`src/rtl/traffic_pkg.sv`:
```
// traffic_pkg: shared phase encodings, legal lamp vectors, fault codes and monitor states
package traffic_pkg;

   typedef enum logic [1:0] {
      S0 = 2'd0,
      S1 = 2'd1,
      S2 = 2'd2,
      S3 = 2'd3
   } phase_e;

   // Lamp vectors ordered {RA,YA,GA,RB,YB,GB}
   localparam logic [5:0] LV_S0 = 6'b001100;
   localparam logic [5:0] LV_S1 = 6'b010100;
   localparam logic [5:0] LV_S2 = 6'b100001;
   localparam logic [5:0] LV_S3 = 6'b100010;

   localparam logic [2:0] FC_NONE    = 3'd0;
   localparam logic [2:0] FC_ILLEGAL = 3'd1;
   localparam logic [2:0] FC_TRANS   = 3'd2;
   localparam logic [2:0] FC_SHORT_Y = 3'd3;
   localparam logic [2:0] FC_DWELL   = 3'd4;

   typedef enum logic [1:0] {
      ACQUIRE = 2'd0,
      MONITOR = 2'd1,
      FAULT   = 2'd2
   } mon_state_e;

endpackage

```
`src/rtl/lamp_vector_decoder.sv`:
```
// lamp_vector_decoder: maps a 6-bit lamp vector to its phase and flags whether it is legal
module lamp_vector_decoder
   import traffic_pkg::*;
(
   input  logic [5:0] vec,
   output logic       legal,
   output logic [1:0] phase
);

   // Only the four phase vectors are legal; anything else decodes to S0 with legal low
   always_comb begin
      phase = (vec == LV_S1) ? S1 : (vec == LV_S2) ? S2 : (vec == LV_S3) ? S3 : S0;
      legal = (vec == LV_S0) || (vec == LV_S1) || (vec == LV_S2) || (vec == LV_S3);
   end

endmodule

```
`src/rtl/traffic_lamp_monitor.sv`:
```
// traffic_lamp_monitor: watches the controller lamps, checks vector legality, sequence and dwell, latches the first fault
module traffic_lamp_monitor
   import traffic_pkg::*;
#(
   parameter int MIN_YELLOW_CYC = 1,
   parameter int MAX_DWELL_CYC  = 255,
   parameter int FILTER_CYC     = 1
) (
   input  logic       clk,
   input  logic       rst,
   input  logic       RA,
   input  logic       YA,
   input  logic       GA,
   input  logic       RB,
   input  logic       YB,
   input  logic       GB,
   input  logic       clear_fault,
   output logic [1:0] phase,
   output logic       phase_valid,
   output logic       fault,
   output logic [2:0] fault_code,
   output logic       flash_req,
   output logic [7:0] fault_count
);

   logic [5:0]  vec_d, vec_q;
   logic        vld_q;
   logic        legal, ok, same, succ, short_y, dwell_to, ill_hit;
   logic [1:0]  dec_phase;
   logic [3:0]  ill_d, ill_q;
   logic [16:0] dwell_inc;
   logic [2:0]  mon_code, new_code;
   mon_state_e  state_d, state_q;
   logic [1:0]  phase_d, phase_q;
   logic [15:0] dwell_d, dwell_q;
   logic        first_d, first_q;
   logic        fault_d, fault_q, flash_q;
   logic [2:0]  code_d, code_q;
   logic [7:0]  cnt_d, cnt_q;

   assign vec_d = {RA, YA, GA, RB, YB, GB};

   lamp_vector_decoder u_dec (
      .vec   (vec_q),
      .legal (legal),
      .phase (dec_phase)
   );

   // Checks on the registered vector; vld_q masks the all-off value held just after reset
   always_comb begin
      ok        = vld_q & legal;
      ill_d     = (!vld_q || legal) ? 4'd0 : (&ill_q) ? ill_q : ill_q + 4'd1;
      ill_hit   = vld_q && !legal && (int'(ill_d) >= FILTER_CYC);
      dwell_inc = {1'b0, dwell_q} + 17'd1;
      same      = dec_phase == phase_q;
      succ      = dec_phase == 2'(phase_q + 2'd1);
      short_y   = succ && phase_q[0] && !first_q && (int'(dwell_inc) < MIN_YELLOW_CYC);
      dwell_to  = same && (MAX_DWELL_CYC != 0) && (int'(dwell_inc) == MAX_DWELL_CYC);
      mon_code  = ill_hit ? FC_ILLEGAL : !ok ? FC_NONE : (!same && !succ) ? FC_TRANS :
                  short_y ? FC_SHORT_Y : dwell_to ? FC_DWELL : FC_NONE;
   end

   // Monitor FSM: acquire the first legal phase, track the sequence, latch the first fault until cleared
   always_comb begin
      state_d  = state_q;
      phase_d  = phase_q;
      dwell_d  = dwell_q;
      first_d  = first_q;
      fault_d  = fault_q;
      code_d   = code_q;
      cnt_d    = cnt_q;
      new_code = FC_NONE;
      case (state_q)
         ACQUIRE: begin
            if (ok) begin
               state_d = MONITOR;
               phase_d = dec_phase;
               dwell_d = 16'd0;
               first_d = 1'b1;
            end else if (ill_hit) begin
               new_code = FC_ILLEGAL;
            end
         end
         MONITOR: begin
            new_code = mon_code;
            if (mon_code == FC_NONE && ok) begin
               if (same) begin
                  dwell_d = (&dwell_q) ? dwell_q : dwell_q + 16'd1;
               end else begin
                  phase_d = dec_phase;
                  dwell_d = 16'd0;
                  first_d = 1'b0;
               end
            end
         end
         FAULT: begin
            if (clear_fault) begin
               state_d = ACQUIRE;
               fault_d = 1'b0;
               code_d  = FC_NONE;
            end
         end
         default: state_d = ACQUIRE;
      endcase
      if (new_code != FC_NONE) begin
         state_d = FAULT;
         fault_d = 1'b1;
         code_d  = new_code;
         cnt_d   = (&cnt_q) ? cnt_q : cnt_q + 8'd1;
      end
   end

   // State and input registers, cleared immediately by rst
   always_ff @(posedge clk or posedge rst) begin
      if (rst) begin
         vec_q   <= 6'd0;
         vld_q   <= 1'b0;
         ill_q   <= 4'd0;
         state_q <= ACQUIRE;
         phase_q <= 2'd0;
         dwell_q <= 16'd0;
         first_q <= 1'b0;
         fault_q <= 1'b0;
         flash_q <= 1'b0;
         code_q  <= FC_NONE;
         cnt_q   <= 8'd0;
      end else begin
         vec_q   <= vec_d;
         vld_q   <= 1'b1;
         ill_q   <= ill_d;
         state_q <= state_d;
         phase_q <= phase_d;
         dwell_q <= dwell_d;
         first_q <= first_d;
         fault_q <= fault_d;
         flash_q <= fault_d;
         code_q  <= code_d;
         cnt_q   <= cnt_d;
      end
   end

   assign phase       = phase_q;
   assign phase_valid = state_q == MONITOR;
   assign fault       = fault_q;
   assign flash_req   = flash_q;
   assign fault_code  = code_q;
   assign fault_count = cnt_q;

endmodule

```
`config.mk`:
```
export PLATFORM = ihp-sg13g2
export DESIGN_NAME = traffic_lamp_monitor
export DESIGN_NICKNAME = d
export VERILOG_FILES = /design/src/rtl/traffic_pkg.sv /design/src/rtl/lamp_vector_decoder.sv /design/src/rtl/traffic_lamp_monitor.sv
export SDC_FILE = /design/constraint.sdc
export NUM_CORES = 1
export LEC_CHECK = 0
export ABC_CLOCK_PERIOD_IN_PS = 1960
export BUFFER_PORTS_ARGS = -buffer_cell sg13g2_buf_1
export CAP_MARGIN = 20
export CELL_PAD_IN_SITES_DETAIL_PLACEMENT = 0
export CELL_PAD_IN_SITES_GLOBAL_PLACEMENT = 1
export CORE_MARGIN = 25
export CORE_UTILIZATION = 46
export CTS_CLUSTER_SIZE = 7
export DETAILED_ROUTE_END_ITERATION = 16
export HOLD_SLACK_MARGIN = 0.06
export PLACE_DENSITY_LB_ADDON = 0.05
export SLEW_MARGIN = 15
export SYNTH_ARGS = -nofsm -noshare
export SYNTH_HDL_FRONTEND = slang
export SYNTH_SLANG_ARGS = --single-unit
```
`constraint.sdc`:
```
create_clock -name clk -period 1.96 [get_ports clk]
set_input_delay 0.294 -clock clk [delete_from_list [all_inputs] [get_ports clk]]
set_output_delay 0.294 -clock clk [all_outputs]
set_load 0.02 [all_outputs]
```
`ihp-sg13g2_excerpts/config.mk`:
```
# From ihp-sg13g2/config.mk (excerpt)
# The design's config.mk overrides what is set with ?=.
export DONT_USE_CELLS += \
sg13g2_lgcp_1 \
sg13g2_sighold \
sg13g2_slgcp_1 \
sg13g2_dfrbp_2
export MIN_ROUTING_LAYER    ?= Metal2
export MAX_ROUTING_LAYER    ?= Metal5
```
`ihp-sg13g2_excerpts/tech.lef`:
```
# From ihp-sg13g2/lef/sg13g2_tech.lef (excerpt)
LAYER Metal2
  TYPE ROUTING ;
  DIRECTION VERTICAL ;
  PITCH 0.48 ;
  WIDTH 0.20 ;
END Metal2
LAYER Metal3
  TYPE ROUTING ;
  DIRECTION HORIZONTAL ;
  PITCH 0.42 ;
  WIDTH 0.20 ;
END Metal3
LAYER Metal4
  TYPE ROUTING ;
  DIRECTION VERTICAL ;
  PITCH 0.48 ;
  WIDTH 0.20 ;
END Metal4
LAYER Metal5
  TYPE ROUTING ;
  DIRECTION HORIZONTAL ;
  PITCH 0.42 ;
  WIDTH 0.20 ;
END Metal5
# From ihp-sg13g2/lef/sg13g2_stdcell.lef (excerpt)
SITE CoreSite
  CLASS CORE ;
  SIZE 0.48 BY 3.78 ;
END CoreSite
```
`ihp-sg13g2_excerpts/setRC.tcl`:
```
# From ihp-sg13g2/setRC.tcl (excerpt)
# kohm/um and pF/um, for estimates until the routed wires are extracted.
set_layer_rc -layer Metal2 -resistance 2.53519E-03 -capacitance 1.69121E-04
set_layer_rc -layer Metal3 -resistance 1.54329E-03 -capacitance 1.82832E-04
set_layer_rc -layer Metal4 -resistance 6.31424E-04 -capacitance 1.66454E-04
set_layer_rc -layer Metal5 -resistance 6.84051E-04 -capacitance 8.57431E-05
set_wire_rc -signal -resistance 2.07259E-03 -capacitance 1.73072E-04
set_wire_rc -clock -resistance 2.48603E-03 -capacitance 1.44812E-04
```
`ihp-sg13g2_excerpts/cells.lib`:
```
/* Excerpt of the cell library that the flow read, with its values unchanged. It holds, for a
   selection of cell families, the type with the most instances after synthesis of the first run. It
   also covers part of the worst setup path after layout of the first run. Delay tables are given
   for some arcs of that path. Where several tables fit an arc's edges, the slowest sets its delay;
   tables that set no delay on this path are left out. Further tables are examples, with their first
   few index points only. Everything else is left out. */
/* ihp-sg13g2/lib/sg13g2_stdcell_typ_1p20V_25C.lib */
library (sg13g2_stdcell_typ_1p20V_25C) {
  delay_model : table_lookup;
  capacitive_load_unit (1,pf);
  leakage_power_unit : "1pW";
  time_unit : "1ns";
  voltage_unit : "1V";
  input_threshold_pct_fall : 50;
  input_threshold_pct_rise : 50;
  nom_temperature : 25;
  nom_voltage : 1.2;
  output_threshold_pct_fall : 50;
  output_threshold_pct_rise : 50;
  slew_lower_threshold_pct_fall : 20;
  slew_lower_threshold_pct_rise : 20;
  slew_upper_threshold_pct_fall : 80;
  slew_upper_threshold_pct_rise : 80;
  operating_conditions (sg13g2_stdcell_typ_1p20V_25C) {
    process : 1;
    temperature : 25;
    voltage : 1.2;
  }
  lu_table_template (TIMING_DELAY_7x7ds1) {
    variable_1 : input_net_transition;
    variable_2 : total_output_net_capacitance;
  }
  power_lut_template (passive_POWER_7x1ds1) {
    variable_1 : input_transition_time;
  }
  cell (sg13g2_a21oi_1) {
    area : 9.072;
    cell_leakage_power : 114.477;
    pin (Y) {
      direction : "output";
      function : "!((A1*A2)+B1)";
    }
    pin (A1) {
      direction : "input";
      capacitance : 0.00301392;
    }
    pin (A2) {
      direction : "input";
      capacitance : 0.00304949;
    }
    pin (B1) {
      direction : "input";
      capacitance : 0.00287829;
    }
  }
  cell (sg13g2_a221oi_1) {
    area : 14.5152;
    pin (Y) {
      direction : "output";
      function : "!((A1*A2)+(B1*B2)+C1)";
      timing () {
        related_pin : "A1";
        timing_sense : negative_unate;
        timing_type : combinational;
        when : "(A2 * B1 * !B2 * !C1)";
        cell_rise (TIMING_DELAY_7x7ds1) {
          index_1 ("0.0186, 0.0966, 0.174, 0.3294, 0.6408, 1.263, 2.5074");
          index_2 ("0.001, 0.0234, 0.039, 0.0648, 0.108, 0.18, 0.3");
          values ( \
            "0.10679, 0.30735, 0.444921, 0.671691, 1.05128, 1.68375, 2.7378", \
            "0.135137, 0.3378, 0.475713, 0.703604, 1.08316, 1.71695, 2.77014", \
            "0.154811, 0.360753, 0.498959, 0.72667, 1.1073, 1.73988, 2.79421", \
            "0.183059, 0.401952, 0.541986, 0.770378, 1.15091, 1.784, 2.83895", \
            "0.219355, 0.471195, 0.61993, 0.854234, 1.2376, 1.87153, 2.92674", \
            "0.256057, 0.574737, 0.74316, 0.998888, 1.39894, 2.04265, 3.09675", \
            "0.29415, 0.717137, 0.92849, 1.22462, 1.67253, 2.3567, 3.43885" \
          );
        }
      }
    }
    pin (A1) {
      direction : "input";
      capacitance : 0.00296655;
    }
    pin (A2) {
      direction : "input";
      capacitance : 0.00300247;
    }
    pin (B1) {
      direction : "input";
      capacitance : 0.00292453;
    }
    pin (B2) {
      direction : "input";
      capacitance : 0.00302059;
    }
    pin (C1) {
      direction : "input";
      capacitance : 0.0028559;
    }
  }
  cell (sg13g2_dfrbpq_1) {
    area : 48.9888;
    cell_leakage_power : 510.516;
    pin (Q) {
      direction : "output";
      function : "IQ";
    }
    pin (CLK) {
      direction : "input";
      capacitance : 0.00276968;
      internal_power () {
        rise_power (passive_POWER_7x1ds1) {
          index_1 ("0.0186, 0.0966, 0.174");
          values ( \
            "0.0110468, 0.0106605, 0.0106869" \
          );
        }
      }
    }
    pin (D) {
      direction : "input";
      capacitance : 0.00141962;
    }
    pin (RESET_B) {
      direction : "input";
      capacitance : 0.00508666;
    }
    ff (IQ,IQN) {
      clear : "RESET_B'";
      clocked_on : "CLK";
      next_state : "D";
    }
  }
  cell (sg13g2_inv_1) {
    area : 5.4432;
    cell_leakage_power : 63.0032;
    pin (Y) {
      direction : "output";
      function : "!(A)";
    }
    pin (A) {
      direction : "input";
      capacitance : 0.00286745;
    }
  }
  cell (sg13g2_nand2_1) {
    area : 7.2576;
    cell_leakage_power : 81.2456;
    pin (Y) {
      direction : "output";
      function : "!(A*B)";
    }
    pin (A) {
      direction : "input";
      capacitance : 0.00288593;
    }
    pin (B) {
      direction : "input";
      capacitance : 0.00297812;
    }
  }
  cell (sg13g2_nand4_1) {
    area : 10.8864;
    pin (Y) {
      direction : "output";
      function : "!(A*B*C*D)";
      timing () {
        related_pin : "C";
        timing_sense : negative_unate;
        timing_type : combinational;
        cell_fall (TIMING_DELAY_7x7ds1) {
          index_1 ("0.0186, 0.0966, 0.174, 0.3294, 0.6408, 1.263, 2.5074");
          index_2 ("0.001, 0.0234, 0.039, 0.0648, 0.108, 0.18, 0.3");
          values ( \
            "0.0791897, 0.257114, 0.379621, 0.581898, 0.920276, 1.48483, 2.42468", \
            "0.10484, 0.287102, 0.410026, 0.612881, 0.951772, 1.51633, 2.45636", \
            "0.122763, 0.31317, 0.436788, 0.639716, 0.978718, 1.5433, 2.48382", \
            "0.149237, 0.359991, 0.487556, 0.692292, 1.03187, 1.59691, 2.53813", \
            "0.184844, 0.43981, 0.57861, 0.793643, 1.13878, 1.70466, 2.64554", \
            "0.231357, 0.56474, 0.728882, 0.968928, 1.3381, 1.91894, 2.86522", \
            "0.305536, 0.750595, 0.96008, 1.24848, 1.67121, 2.30329, 3.28792" \
          );
        }
      }
    }
    pin (A) {
      direction : "input";
      capacitance : 0.00287103;
    }
    pin (B) {
      direction : "input";
      capacitance : 0.00301034;
    }
    pin (C) {
      direction : "input";
      capacitance : 0.00302907;
    }
    pin (D) {
      direction : "input";
      capacitance : 0.00299934;
    }
  }
  cell (sg13g2_o21ai_1) {
    area : 9.072;
    pin (Y) {
      direction : "output";
      function : "!((A1+A2)*B1)";
      timing () {
        related_pin : "A2";
        timing_sense : negative_unate;
        timing_type : combinational;
        cell_fall (TIMING_DELAY_7x7ds1) {
          index_1 ("0.0186, 0.0966, 0.174, 0.3294, 0.6408, 1.263, 2.5074");
          index_2 ("0.001, 0.0234, 0.039, 0.0648, 0.108, 0.18, 0.3");
          values ( \
            "0.0393224, 0.133673, 0.19786, 0.304057, 0.481726, 0.777599, 1.27088", \
            "0.0625656, 0.168741, 0.233757, 0.340186, 0.518086, 0.81456, 1.30742", \
            "0.0752713, 0.197652, 0.26575, 0.373535, 0.551716, 0.848064, 1.34173", \
            "0.0903018, 0.244209, 0.320506, 0.435625, 0.617644, 0.914489, 1.40805", \
            "0.105905, 0.314431, 0.408094, 0.540585, 0.739224, 1.04678, 1.54334", \
            "0.119384, 0.412472, 0.536391, 0.703169, 0.938571, 1.28172, 1.80436", \
            "0.127418, 0.532428, 0.707497, 0.935265, 1.23622, 1.65535, 2.25106" \
          );
        }
      }
    }
    pin (A1) {
      direction : "input";
      capacitance : 0.00337155;
    }
    pin (A2) {
      direction : "input";
      capacitance : 0.0033406;
    }
    pin (B1) {
      direction : "input";
      capacitance : 0.00320963;
    }
  }
}
```
# ---- Word-level counts from Yosys, hierarchy flattened
# Index checks and enable logic that the tools add are counted.
dict set report word_totals {
  reg_bits 44
  latch_bits 0
  ramBits 0
  romBits 0
  input_bits 9
  word_cells 102
  memories 0
}
dict set report classes {
  n_addsub 5
  multipliers 0
  n_div 0
  order_cmp 2
  n_eq_ne 16
  n_shift 0
  muxes 36
  bitwise 2
  reduce_logical 31
}
# op count
set op_table {}
lappend op_table {{$mux W16} 4}
lappend op_table {{$pmux W16 S2} 1}
lappend op_table {{$mux W3} 8}
lappend op_table {{$mux W2} 9}
lappend op_table {{$add A16 B1 Y17 const B} 1}
lappend op_table {{$eq A17 B9 Y1 const B} 1}
lappend op_table {{$lt A17 B1 Y1 const B} 1}
lappend op_table {{$add A16 B1 Y16 const B} 1}
lappend op_table {{$reduce_and A16 Y1} 1}
lappend op_table {{$eq A6 B6 Y1 const B} 2}
lappend op_table {{$reduce_and A4 Y1} 3}
lappend op_table {{$ne A3 B3 Y1 const B} 3}
lappend op_table {{$add A8 B1 Y8 const B} 1}
lappend op_table {{$logic_and A1 B1 Y1} 8}
lappend op_table {{$mux W1} 8}
lappend op_table {{$mux W4} 2}
lappend op_table {{$reduce_and A8 Y1} 1}
lappend op_table {{$eq A6 B4 Y1 const B} 1}
lappend op_table {{$eq A6 B5 Y1 const B} 1}
lappend op_table {{$pmux W2 S3} 1}
lappend op_table {{$pmux W3 S2} 1}
lappend op_table {{$reduce_bool A2 Y1} 3}
lappend op_table {{$logic_not A1 Y1} 5}
lappend op_table {{$add A4 B1 Y4 const B} 1}
lappend op_table {{17 further kinds} 24}

# ---- Logic depth before layout (Yosys ltp)
# Gate-level depths: netlist of the first run.
dict set report logic_depth {
  ltp_word 16
  mapped_depth 8
}

# ---- Hierarchy
# A second synthesis of the first run with hierarchy kept.
dict set report hier_totals {
  cells_unflattened 224
  area_unflattened_um2 3704.8
}
# mod n_inst cells_per_inst area_per_inst_um2
set by_module_without_submodules {}
lappend by_module_without_submodules {traffic_lamp_monitor 1 211 3565.1}
lappend by_module_without_submodules {lamp_vector_decoder 1 13 139.7}

# ---- Worst setup path after synthesis of the first run
# OpenSTA, ideal clock, no wires.
dict set report synth_timing {
  path_kind {register to register}
  start {register dwell_q[6]}
  end {register cnt_q[4], in the netlist fault_count[4]}
  setup_ns 0.122
  arrival_time_ns 1.505
  required_ns 1.838
  slack_ns 0.333
  path_stages_with_launch 9
  period_less_slack_ns 1.627
  cell_sequence {dfrbpq_1 nand4_1 nor4_2 mux2_2 nor2_2 nand3_1 buf_4 a21oi_1 mux2_1}
}
dict set report synth_between {
  elab_chain_len 11
  word_cells_on_any_way 13
  cone_classes {1 x add/sub; 1 x order compare; 1 x eq/ne; 6 x mux; 4 x reduce/logical}
}
# item line
set synth_rtl {}
lappend synth_rtl {{start: declaration} traffic_lamp_monitor.sv:35} ;# logic [15:0] dwell_d, dwell_q;
lappend synth_rtl {{start signal: assignment} traffic_lamp_monitor.sv:133} ;# dwell_q <= dwell_d;
lappend synth_rtl {{$add A16 B1 Y17 *} traffic_lamp_monitor.sv:54} ;# dwell_inc = {1'b0, dwell_q} + 17'd1;
lappend synth_rtl {{parallel branches: the longest is 3 deep, another holds $lt A17 B1 Y1} --}
lappend synth_rtl {{$mux W3 *} traffic_lamp_monitor.sv:60} ;# short_y ? FC_SHORT_Y : dwell_to ? FC_DWELL : FC_NONE;
lappend synth_rtl {{$mux W3 * (3 in a row)} traffic_lamp_monitor.sv:59} ;# mon_code = ill_hit ? FC_ILLEGAL : !ok ? FC_NONE : (!same && !succ) ? FC_TRANS :
lappend synth_rtl {{$pmux W3 S2 *} traffic_lamp_monitor.sv:73} ;# case (state_q)
lappend synth_rtl {{$reduce_bool A3 Y1 *} traffic_lamp_monitor.sv:105} ;# if (new_code != FC_NONE) begin
lappend synth_rtl {{$reduce_and A2 Y1 (no source line) *} --}
lappend synth_rtl {{end signal: assignment} traffic_lamp_monitor.sv:138} ;# cnt_q <= cnt_d;
lappend synth_rtl {{end: declaration} traffic_lamp_monitor.sv:39} ;# logic [7:0] cnt_d, cnt_q;
# Mark *: on every way between the ends.
# A chain may end at the register's enable or synchronous reset.

# ---- Worst setup path in the final report of the first run
dict set report layout_timing {
  start {register dwell_q[2]}
  end {register dwell_q[1]}
}
dict set report layout_between {
  elab_chain_len 12
  word_cells_on_any_way 16
  cone_classes {1 x add/sub; 1 x order compare; 3 x eq/ne; 5 x mux; 6 x reduce/logical}
}
# item
set layout_rtl {}
lappend layout_rtl {{parallel branches: the longest is 11 deep, another holds $add A16 B1 Y17}}
lappend layout_rtl {{$reduce_and A4 Y1 (no source line) *}}
# Marked as above.

# ---- Cells and area after synthesis of the first run, for the excerpt's cell types
# cell_type count total_area_um2
set synth_cell_usage {}
lappend synth_cell_usage {dfrbpq_1 39 1910.6}
lappend synth_cell_usage {a21oi_1 29 263.1}
lappend synth_cell_usage {nand2_1 24 174.2}
lappend synth_cell_usage {inv_1 24 130.6}
lappend synth_cell_usage {o21ai_1 16 145.2}
lappend synth_cell_usage {nand4_1 13 141.5}
lappend synth_cell_usage {a221oi_1 1 14.5}
lappend synth_cell_usage {{other types (25)} 105 1162.6}
lappend synth_cell_usage {total 251 3942.3}

# ---- Worst setup path after layout of the first run, arc by arc
# With extracted wires. A load is pins plus wire; the timer also models wire resistance, so a delay can differ from the table's value at that load.
dict set report layout_path_start {
  path_kind {register to register}
  launch_clock_arrival_ns 0.2189
}
# cell_type pins edge_in_out wire_delay_in_ns in_slew_ns load_pF cell_delay_ns
set layout_path_arcs {}
lappend layout_path_arcs {dfrbpq_1 CLK->Q rise->rise 0.0000 0.0406 0.0273 0.2430}
lappend layout_path_arcs {nand4_1 C->Y rise->fall 0.0002 0.1163 0.0106 0.1887}
lappend layout_path_arcs {nor4_2 B->Y fall->rise 0.0001 0.1510 0.0162 0.2360}
lappend layout_path_arcs {mux2_2 S->X rise->rise 0.0002 0.1974 0.0100 0.1744}
lappend layout_path_arcs {nor2_1 B->Y rise->fall 0.0001 0.0424 0.0155 0.0668}
lappend layout_path_arcs {a21o_1 A2->X fall->fall 0.0001 0.0617 0.0044 0.1275}
lappend layout_path_arcs {a221oi_1 A1->Y fall->rise 0.0000 0.0323 0.0429 0.4842}
lappend layout_path_arcs {o21ai_1 A2->Y rise->fall 0.0007 0.5806 0.0035 0.1248}
dict set report layout_path_end {
  arrival_time_ns 1.8659
  required_ns 2.0442
  slack_ns 0.1783
}

==> summary.md, run 1 <==
| Metric | Value |
|---|---|
| CTS tree | done |
| Via density | 6.41 |
| Final setup viols | 0 |
| Critical Path RT | 2.04 ns |
| FF+latch count, synth | 39 |
| Clock transition at path regs | 0.04 ns |
| N_diodes | 0 |
| Slew Viols, Final | 0 |
| CP Launch Point | dwell_q[2] |
| Netlist cell types | 32 |
| Initial antenna violation count | 0 |
| Die width | 143 um |
| CORE AREA | 0.00832 mm^2 |
| Synthesis Warnings | 1 |
| Die area | 0.0203 mm^2 |
| CTS Root Cell | buf_4 |
| Reg2reg path depth | 7 |
| Hold Vio Cnt, Final | 0 |
| Tmin final | 1.78 ns |
| Crit-path max cell delay | 0.48 ns |
| Sw Share | 19.8% |
| Ys flop type | dfrbpq_1 |
| Syn Std Cell Area | 0.00394 mm^2 |
| Clk Latency, worst-skew pair | 0.22 ns |
| Pins over their fanout limit | 0 |
| CP Class | flop to flop |
| Post-DP HPWL | 5400 um |
| Critical Path End | dwell_q[1] |
| I/O pin cnt | 25 |
| Number of remaining DRC errors | 0 |
| Via count | 1891 |
| First-pass GRT wire length | 11600 um |
| Setup TNS | 0 ns |
| Layout cell share with drive strength beyond 1 | 6.78% |
| DRT Wirelength | 7060 um |
| CTS H-Tree Depth | 3 |
| Tightest Pin Transition | 0.581 ns |
| PostCTS Resize Cnt | 0 |
| Synthesized area per cell | 15.7 um^2 |
| Final Cycle Share | 90.9% |
| Layout Area Growth over Synthesis | 9.76% |
| Commonest non-fill, non-tap cell in the layout | dfrbpq_1 |
| Post-synthesis sequential area ratio | 48.5% |
| DRT iter0 DRCs | 82 |
| Core Util, Final | 52.0% |
| Clk_skew | 0.00803 ns |
| Hold_buf cts | 0 |
| Most frequent cells in the layout | dfrbpq_1 (39), buf_1 (38), a21oi_1 (29) |
| Largest net degree at the start of global routing | 9 |
| Unrepaired setup endpoints after global routing | no |
| DRT Pass-1 Iters | 4 |
| Leakage | 261 nW |
| Critical path endpoint category | flop |
| Setup crit start kind | flop |
| Port Buffers | 24 |
| Row count | 24 |
| Cells along the critical path | nand4_1, nor4_2, mux2_2, nor2_1, a21o_1, a221oi_1, o21ai_1 |
| Clock Sinks | 39 |
| Switching power total | 354 uW |
| Worst R2R Setup Slack | 0.18 ns |
| VDD IR max | 6200 uV |
| Final ANT Viol Nets | 0 |
| CTS Buf Count | 9 |
| Max_cap viols | 0 |
| Critical-path top delay cell | a221oi_1 |
| Status | completed |
| Tapcells | 0 |
| CP arrival | 1.87 ns |
| Flop pwr share | 69.1% |
| Logic pwr share | 11.4% |
| Post-synthesis instance total | 251 |
| Post-Syn Nets | 260 |
| Hold Crit Class | primary input to flop |
| Crit Path Max Fanout | 7 |
| Pwr dens | 412 mW/mm^2 |
| Internal power | 1.43 mW |
| Final nets | 305 |
| Gpl congestion | 0.469 |
| Clock power share | 19.5% |
| Routed len/inst | 23.9 um |
| FF-to-FF Start | dwell_q[2] |
| Die Y | 143 um |
| Grt total ovfl | 0 |
| Max Fclk | 0.561 GHz |
| Clock Path Buffers | 2 |
| Overall Global Routing Usage | 5.16% |
| Initial Util | 47.4% |
| # Post-CTS Setup Buffers | 0 |
| Vias in the first global route | 1925 |
| Max_slew headroom | 76.8% |
| Worst R2R End | dwell_q[1] |
| # fillers | 497 |
[how the worst min path moves through the flow]
stage                        startpoint  cells after the start  slack [ns]       endpoint
after floorplan             dwell_q[13]                      2        0.28    dwell_q[13]
after detailed placement  fault_code[1]                      2        0.29  fault_code[1]
after global routing                 RB                      1        0.12       vec_q[2]
after CTS                            YB                      1        0.14       vec_q[1]
after global placement    fault_code[1]                      2        0.29  fault_code[1]
final                                YB                      1        0.15       vec_q[1]
[state kept, by name (all words and copies together), names as in the netlist]
register     count
fault_code       3
fault_count      8
flash_req        1
vec_q            6
phase            2
state_q          2
dwell_q         16
vld_q            1
[power by group through the flow]
stage / Sequential, mW / Clock [mW] / Combinational [mW]
4_1_cts: 1.23 / 0.364 / 0.210
3_3_place_gp: 1.25 / 0 / 0.210
6_report: 1.23 / 0.347 / 0.204
2_1_floorplan: 1.27 / 0 / 0.104
5_1_grt: 1.24 / 0.395 / 0.232
3_5_place_dp: 1.25 / 0 / 0.209
[metal layers]
metal / vias to the layer above / track usage [%] / routed length [um]
Metal1: 1012 / - / -
Metal2: 866 / 12.9 / 3790
Metal3: 13 / 8.24 / 3180
Metal4: 0 / 0 / 88
Metal5: - / 0 / 0
[worst max-delay path, delay by kind of cell (launching register included)]
kind / cells / cell delay, ns
and+or+nand+nor: 3 / 0.50
DFF: 1 / 0.24
AOI/OAI and AO/OA: 3 / 0.73
muxes: 1 / 0.17
[cell type report]
class / instances / area [um^2] / area share [%]
Clock buffer: 9 / 131 / 3.02
Clock inverter: 1 / 5.44 / 0.126
Inverter: 24 / 131 / 3.02
Multi-Input combinational cell: 179 / 1830 / 42.2
Sequential cell: 39 / 1910 / 44.2
Tie cell: 1 / 7.26 / 0.168
Timing Repair Buffer: 42 / 318 / 7.34
[metrics by stage]
step	instances	instance area [um^2]	hold slack, ns	power [mW]	worst slack [ns]
detailed placement	283	4170	0.287	1.46	0.135
global route	295	4330	0.122	1.87	0.00749
floorplan	251	3940	0.283	1.38	0.333
finish	295	4330	0.151	1.78	0.178
global placement	283	4170	0.289	1.46	0.102
CTS	293	4310	0.139	1.81	0.114
[logic make-up (layout without fill, tap and decap cells)]
logic type	count (synthesis)	count (layout)	synth area share (%)
buf+inv	32	76	5.06
flops	39	39	48.5
simple gates	103	103	25.1
mux	7	7	3.27
compound gates	62	62	15.4
xor+xnor	7	7	2.58
other cells	1	1	0.184
[Yosys cell counts, types with 4 or more instances]
cell,n,area (um^2)
a21oi_1,29,263
nand4_1,13,142
nand2_1,24,174
nor4_2,4,87.1
o21ai_1,16,145
nor2_1,15,109
nor3_1,7,63.5
nand3_1,12,109
xor2_1,6,87.1
inv_1,24,131
nand2b_1,6,54.4
buf_1,5,36.3
a21o_1,5,63.5
mux2_1,6,109
dfrbpq_1,39,1910
and3_1,4,50.8
a22oi_1,11,119
No activity file was read; power rests on OpenSTA's default activity.
==> run 2, diff against run 1 <==
--- a/config.mk
+++ b/config.mk
@@ -6,14 +6,14 @@
 export NUM_CORES = 1
 export LEC_CHECK = 0
 export ABC_CLOCK_PERIOD_IN_PS = 1960
-export BUFFER_PORTS_ARGS = -buffer_cell sg13g2_buf_1
 export CAP_MARGIN = 20
 export CELL_PAD_IN_SITES_DETAIL_PLACEMENT = 0
 export CELL_PAD_IN_SITES_GLOBAL_PLACEMENT = 1
 export CORE_MARGIN = 25
-export CORE_UTILIZATION = 46
+export CORE_UTILIZATION = 49
 export CTS_CLUSTER_SIZE = 7
 export DETAILED_ROUTE_END_ITERATION = 16
+export DONT_BUFFER_PORTS = 1
 export HOLD_SLACK_MARGIN = 0.06
 export PLACE_DENSITY_LB_ADDON = 0.05
 export SLEW_MARGIN = 15
==> summary.md, run 2 (synthesis gave the netlist of run 1 again) <==
| Metric | Value |
|---|---|
| Status | completed (unchanged) |
| Hold Crit Class | primary input to flop (unchanged) |
| CTS tree | done (unchanged) |
| Worst Path Buf+Inv | 2 (was 0) |
| CP delay by family, top | simple AND/OR/NAND/NOR gates (was compound AO/OA/AOI/OAI gates) |
| Clock transition at path regs | 0.04 ns (about the same) |
| VDD IR max | 2750 uV (was 6200 uV) |
| CP Class | flop to flop (unchanged) |
| Pre-CTS WS | 0.141 ns (was 0.135 ns) |
| Clock Sinks | 39 (unchanged) |
| Initial Util | 51.1% (was 47.4%) |
| Largest net degree at the start of global routing | 9 (unchanged) |
| Tmin final | 1.75 ns (was 1.78 ns) |
| Crit-path max cell delay | 0.25 ns (was 0.48 ns) |
| Critical path endpoint category | flop (unchanged) |
| Pins over their fanout limit | 0 (unchanged) |
| Leakage | 230 nW (was 261 nW) |
| Overall Global Routing Usage | 5.05% (was 5.16%) |
| Vias in the first global route | 1795 (was 1925) |
| Slew Viols, Final | 0 (unchanged) |
| Hold path start | YA (was YB) |
| # fillers | 450 (was 497) |
| Gpl congestion | 0.493 (was 0.469) |
| Via count | 1838 (was 1891) |
| Routed len/inst | 25.0 um (was 23.9 um) |
| Hold Vio Cnt, Final | 0 (unchanged) |
| Layout Area Growth over Synthesis | 7.96% (was 9.76%) |
| Die width | 140 um (was 143 um) |
| CTS H-Tree Depth | 3 (unchanged) |
| Post-DP HPWL | 5430 um (was 5400 um) |
| Worst R2R Setup Slack | 0.21 ns (was 0.18 ns) |
| N_diodes | 0 (unchanged) |
| Clock power share | 19.3% (was 19.5%) |
| Tightest Pin Transition | 0.416 ns (was 0.581 ns) |
| Unrepaired setup endpoints after global routing | no (unchanged) |
| Max_slew headroom | 83.4% (was 76.8%) |
| Sw Share | 19.5% (was 19.8%) |
| Pwr dens | 412 mW/mm^2 (about the same) |
| FF-to-FF Start | dwell_q[1] (was dwell_q[2]) |
| Switching power total | 342 uW (was 354 uW) |
| Port Buffers | 0 (was 24) |
| CTS Root Cell | buf_4 (unchanged) |
| Reg2reg path depth | 9 (was 7) |
| Worst R2R End | fault_count[6] (was dwell_q[1]) |
| DRT Metal2 WL | 3660 um (was 3790 um) |
| Core Util, Final | 55.1% (was 52.0%) |
| CTS Buf Count | 9 (unchanged) |
| Final WS setup | 0.206 ns (was 0.178 ns) |
| Final nets | 290 (was 305) |
| Final setup viols | 0 (unchanged) |
| Final Cycle Share | 89.5% (was 90.9%) |
| Max FFs per register | 16 (unchanged) |
| CORE AREA | 0.00772 mm^2 (was 0.00832 mm^2) |
| Die Y | 140 um (was 143 um) |
| Row count | 23 (was 24) |
| DRT Pass-1 Iters | 4 (unchanged) |
| Max Fclk | 0.570 GHz (was 0.561 GHz) |
| CP arrival | 1.86 ns (was 1.87 ns) |
| Max_cap viols | 0 (unchanged) |
| First-pass GRT wire length | 11100 um (was 11600 um) |
| Biggest register | dwell_q (unchanged) |
| DRT iter0 DRCs | 176 (was 82) |
| Critical-path top delay cell | dfrbpq_1 (was a221oi_1) |
| Flop pwr share | 73.5% (was 69.1%) |
| Via density | 6.56 (was 6.41) |
| Crit Path Max Fanout | 6 (was 7) |
| Initial antenna violation count | 0 (unchanged) |
| Most frequent cells in the layout | dfrbpq_1 (39), a21oi_1 (28), inv_1 (25) (was dfrbpq_1 (39), buf_1 (38), a21oi_1 (29)) |
| Grt total ovfl | 0 (unchanged) |
| I/O pin cnt | 25 (unchanged) |
| WP depth | 9 (was 7) |
| Cells along the critical path | nand4_1, nor4_2, mux2_2, nor2_2, nand3_1, buf_4, buf_1, a21oi_1, mux2_1 (was nand4_1, nor4_2, mux2_2, nor2_1, a21o_1, a221oi_1, o21ai_1) |
| Metal3 wire len | 3140 um (was 3180 um) |
| Logic pwr share | 7.2% (was 11.4%) |
| Clk Latency, worst-skew pair | 0.22 ns (about the same) |
| Die area | 0.0195 mm^2 (was 0.0203 mm^2) |
| Setup TNS | 0 ns (unchanged) |
| Worst hold stages | 0 (was 1) |
| Critical Path RT | 2.07 ns (was 2.04 ns) |
| Layout cell share with drive strength beyond 1 | 6.79% (was 6.78%) |
| Clock Path Buffers | 2 (unchanged) |
| Final ANT Viol Nets | 0 (unchanged) |
| Total power | 1.75 mW (was 1.78 mW) |
| Internal power | 1.41 mW (was 1.43 mW) |
| Number of remaining DRC errors | 0 (unchanged) |
| Hold path endpoint | vec_q[4] (was vec_q[1]) |
| DRT Wirelength | 6990 um (was 7060 um) |
| Commonest non-fill, non-tap cell in the layout | dfrbpq_1 (unchanged) |
| Metal4 wire len | 190 um (was 88 um) |
| Setup crit start kind | flop (unchanged) |
| Clk_skew | 0.00299 ns (was 0.00803 ns) |
| DR top layer | Metal5 (was Metal4) |
| Tapcells | 0 (unchanged) |
==> run 2: changes by cell type in the layout (fill, tap and decap cells not counted) <==
cell and change:
a21oi_1 -1, a21oi_2 +1, buf_1 -17, buf_2 -2
dlygate4sd3_1 +4
==> run 2: worst max-delay path by stage <==
stage | start | endpoint | slack, ns
floorplan | dwell_q[6] | fault_count[4] | 0.33
global placement | vec_q[1] | dwell_q[3] | 0.15
detailed placement | vec_q[1] | dwell_q[3] | 0.14
CTS | vec_q[1] | dwell_q[3] | 0.12
global route | dwell_q[1] | dwell_q[12] | 0.01
finish | dwell_q[1] | fault_count[6] | 0.21
==> run 2: layer usage <==
metal | GRT usage [%] | up-vias
Metal2 | 12.8 | 809
Metal1 | - | 977
Metal4 | 0 | 2
Metal3 | 7.95 | 50
Metal5 | 0 | -
==> run 2: power by group through the flow <==
stage | combinational (mW) | sequential [mW] | clock [mW]
after floorplan | 0.104 | 1.27 | 0
after global placement | 0.117 | 1.30 | 0
after detailed placement | 0.122 | 1.31 | 0
after CTS | 0.122 | 1.29 | 0.355
after global routing | 0.141 | 1.30 | 0.390
final | 0.126 | 1.29 | 0.339
==> run 2: cell type report <==
cell class / count / area, um^2 / area share (%)
sequential: 39 / 1910 / 44.9
multi-input combinational: 179 / 1830 / 43.0
timing repair buffer: 27 / 241 / 5.67
clock buffer: 9 / 131 / 3.07
inverter: 24 / 131 / 3.07
tie: 1 / 7.26 / 0.171
clock inverter: 1 / 5.44 / 0.128
==> run 2: per-stage QoR <==
| step | instance area [um^2] | cells | hold WS, ns |
|---|---|---|---|
| floorplan | 3940 | 251 | 0.283 |
| global placement | 4010 | 262 | 0.308 |
| detailed placement | 4010 | 262 | 0.312 |
| CTS | 4150 | 272 | 0.0798 |
| global route | 4260 | 280 | 0.0600 |
| finish | 4260 | 280 | 0.0949 |
==> run 2: repair_timing <==
item,CTS,global route
gates resized for setup,0,1
hold buffers,0,4
endpoints found under the hold margin,0,4
setup buffers,0,4
setup endpoints to repair,0,7
==> run 3, diff against run 2 <==
--- a/config.mk
+++ b/config.mk
@@ -9,6 +9,7 @@
 export CAP_MARGIN = 20
 export CELL_PAD_IN_SITES_DETAIL_PLACEMENT = 0
 export CELL_PAD_IN_SITES_GLOBAL_PLACEMENT = 1
+export CORE_ASPECT_RATIO = 0.6
 export CORE_MARGIN = 25
 export CORE_UTILIZATION = 49
 export CTS_CLUSTER_SIZE = 7
==> summary.md, run 3 (synthesis gave the netlist of run 1 again) <==
| Metric | Value |
|---|---|
| Max_slew headroom | 84.1% (was 83.4%) |
| DRT Pass-1 Iters | 4 (unchanged) |
| Number of remaining DRC errors | 0 (unchanged) |
| Reg2reg path depth | 9 (unchanged) |
| Layout Area Growth over Synthesis | 8.42% (was 7.96%) |
| Biggest register | dwell_q (unchanged) |
| Hold Vio Cnt, Final | 0 (unchanged) |
| Crit-path max cell delay | 0.23 ns (was 0.25 ns) |
| Core Util, Final | 57.7% (was 55.1%) |
| CTS tree | done (unchanged) |
| Max FFs per register | 16 (unchanged) |
| N_diodes | 0 (unchanged) |
| DRT Wirelength | 7190 um (was 6990 um) |
| Largest net degree at the start of global routing | 9 (unchanged) |
| Critical Path RT | 2.07 ns (about the same) |
| Worst R2R Setup Slack | 0.18 ns (was 0.21 ns) |
| Critical-path top delay cell | dfrbpq_1 (unchanged) |
| FF-to-FF Start | dwell_q[6] (was dwell_q[1]) |
| CORE AREA | 0.00740 mm^2 (was 0.00772 mm^2) |
| Routed len/inst | 25.5 um (was 25.0 um) |
| Final Cycle Share | 90.9% (was 89.5%) |
| CP Launch Point | dwell_q[6] (was dwell_q[1]) |
| Worst R2R End | fault_count[6] (unchanged) |
| Worst Path Buf+Inv | 2 (unchanged) |
| Final ANT Viol Nets | 0 (unchanged) |
| Pwr dens | 415 mW/mm^2 (was 412 mW/mm^2) |
| Slew Viols, Final | 0 (unchanged) |
| CP delay by family, top | simple AND/OR/NAND/NOR gates (unchanged) |
| Port Buffers | 0 (unchanged) |
| CTS Root Cell | buf_4 (unchanged) |
| # fillers | 399 (was 450) |
| Clock Path Buffers | 2 (unchanged) |
| CTS Buf Count | 9 (unchanged) |
| Clk Latency, worst-skew pair | 0.23 ns (was 0.22 ns) |
| Max Fclk | 0.562 GHz (was 0.570 GHz) |
| CP arrival | 1.89 ns (was 1.86 ns) |
| Pins over their fanout limit | 0 (unchanged) |
| Die width | 166 um (was 140 um) |
| VDD IR max | 4980 uV (was 2750 uV) |
| Layout cell share with drive strength beyond 1 | 7.45% (was 6.79%) |
| Clk_skew | 0.00962 ns (was 0.00299 ns) |
| Die area | 0.0198 mm^2 (was 0.0195 mm^2) |
| Commonest non-fill, non-tap cell in the layout | dfrbpq_1 (unchanged) |
| Tapcells | 0 (unchanged) |
| WP depth | 9 (unchanged) |
| Overall Global Routing Usage | 5.01% (was 5.05%) |
| Cells along the critical path | nand4_1, buf_1, nor4_2, nand4_1, nor2_2, nand3_1, buf_4, a21oi_1, mux2_1 (was nand4_1, nor4_2, mux2_2, nor2_2, nand3_1, buf_4, buf_1, a21oi_1, mux2_1) |
| First-pass GRT wire length | 11200 um (was 11100 um) |
| CP Class | flop to flop (unchanged) |
| Initial Util | 53.3% (was 51.1%) |
| Critical Path End | fault_count[6] (unchanged) |
| Via density | 6.66 (was 6.56) |
| Most frequent cells in the layout | dfrbpq_1 (39), a21oi_1 (28), inv_1 (25) (unchanged) |
| Crit Path Max Fanout | 5 (was 6) |
| Row count | 17 (was 23) |
| Final nets | 292 (was 290) |
| CTS H-Tree Depth | 3 (unchanged) |
| Unrepaired setup endpoints after global routing | no (unchanged) |
| Tightest Pin Transition | 0.399 ns (was 0.416 ns) |
| Final setup viols | 0 (unchanged) |
| Max_cap viols | 0 (unchanged) |
| Tmin final | 1.78 ns (was 1.75 ns) |
| Gpl congestion | 0.496 (was 0.493) |
| Clock Sinks | 39 (unchanged) |
| Initial antenna violation count | 0 (unchanged) |
| DRT iter0 DRCs | 152 (was 176) |
| Most frequent CP cell | nand4_1 |
| Status | completed (unchanged) |
| I/O pin cnt | 25 (unchanged) |
| Footprint of the multi-input gates | 0.00183 mm^2 (unchanged) |
| Setup TNS | 0 ns (unchanged) |
| Setup crit start kind | flop (unchanged) |
| Reg area | 0.00191 mm^2 (unchanged) |
| Vias in the first global route | 1853 (was 1795) |
| Leakage | 214 nW (was 230 nW) |
| Critical path endpoint category | flop (unchanged) |
| Grt total ovfl | 0 (unchanged) |
| Die Y | 119 um (was 140 um) |
| Post-DP HPWL | 5480 um (was 5430 um) |
| Hold Crit Class | primary input to flop (unchanged) |
| Clock transition at path regs | 0.05 ns (was 0.04 ns) |
| Via count | 1878 (was 1838) |
## run 3: final cells by class
class,count,area share (%)
repair buffers,29,6.07
clock buffers,9,3.06
inverters,24,3.06
flip-flops and latches,39,44.7
clock inverters,1,0.127
tie cells,1,0.170
multi-input cells,179,42.8
## run 3: through the flow
step	instances	power, mW	cell area (um^2)	setup WS, ns	hold slack, ns
finish	282	1.77	4270	0.179	0.0957
global route	282	1.85	4270	0.0189	0.0603
CTS	271	1.78	4140	0.0991	0.0715
detailed placement	261	1.43	4010	0.127	0.310
global placement	261	1.42	4010	0.144	0.304
floorplan	251	1.38	3940	0.333	0.283
## run 3: routing by layer
| layer | track usage, % | vias to the layer above | wire length, um |
|---|---|---|---|
| Metal5 | 0 | - | 6 |
| Metal3 | 9.72 | 32 | 3890 |
| Metal4 | 0 | 2 | 96 |
| Metal2 | 10.4 | 864 | 3200 |
| Metal1 | - | 980 | - |
## run 3: how the worst min path moves through the flow
stage,startpoint,to,slack (ns),cells after the start
after detailed placement,dwell_q[13],dwell_q[13],0.31,2
final,YA,vec_q[4],0.1,0
after floorplan,dwell_q[13],dwell_q[13],0.28,2
after CTS,GA,vec_q[3],0.07,0
after global placement,dwell_q[13],dwell_q[13],0.30,2
after global routing,YA,vec_q[4],0.06,0
## run 3: worst register-to-register path, delay by kind of cell (launching register included)
family,cells,stage delay [ns]
flops,1,0.23
buf+inv,2,0.28
compound gates,1,0.11
simple gates,5,0.85
mux,1,0.19
## run 3: power breakdown
group / switching, mW / internal, mW / total, mW
Sequential: 0.115 / 1.18 / 1.29
Combinational: 0.0648 / 0.0651 / 0.130
Clock: 0.182 / 0.170 / 0.352
Total: 0.361 / 1.41 / 1.77
## run 3: repair_timing
| action | 4_1_cts | 5_1_grt |
|---|---|---|
| hold buffers | 0 | 4 |
| hold endpoints to repair | 0 | 4 |
| setup buffers | 0 | 7 |
| endpoints found under the setup margin | 0 | 14 |
| resized for setup | 0 | 1 |
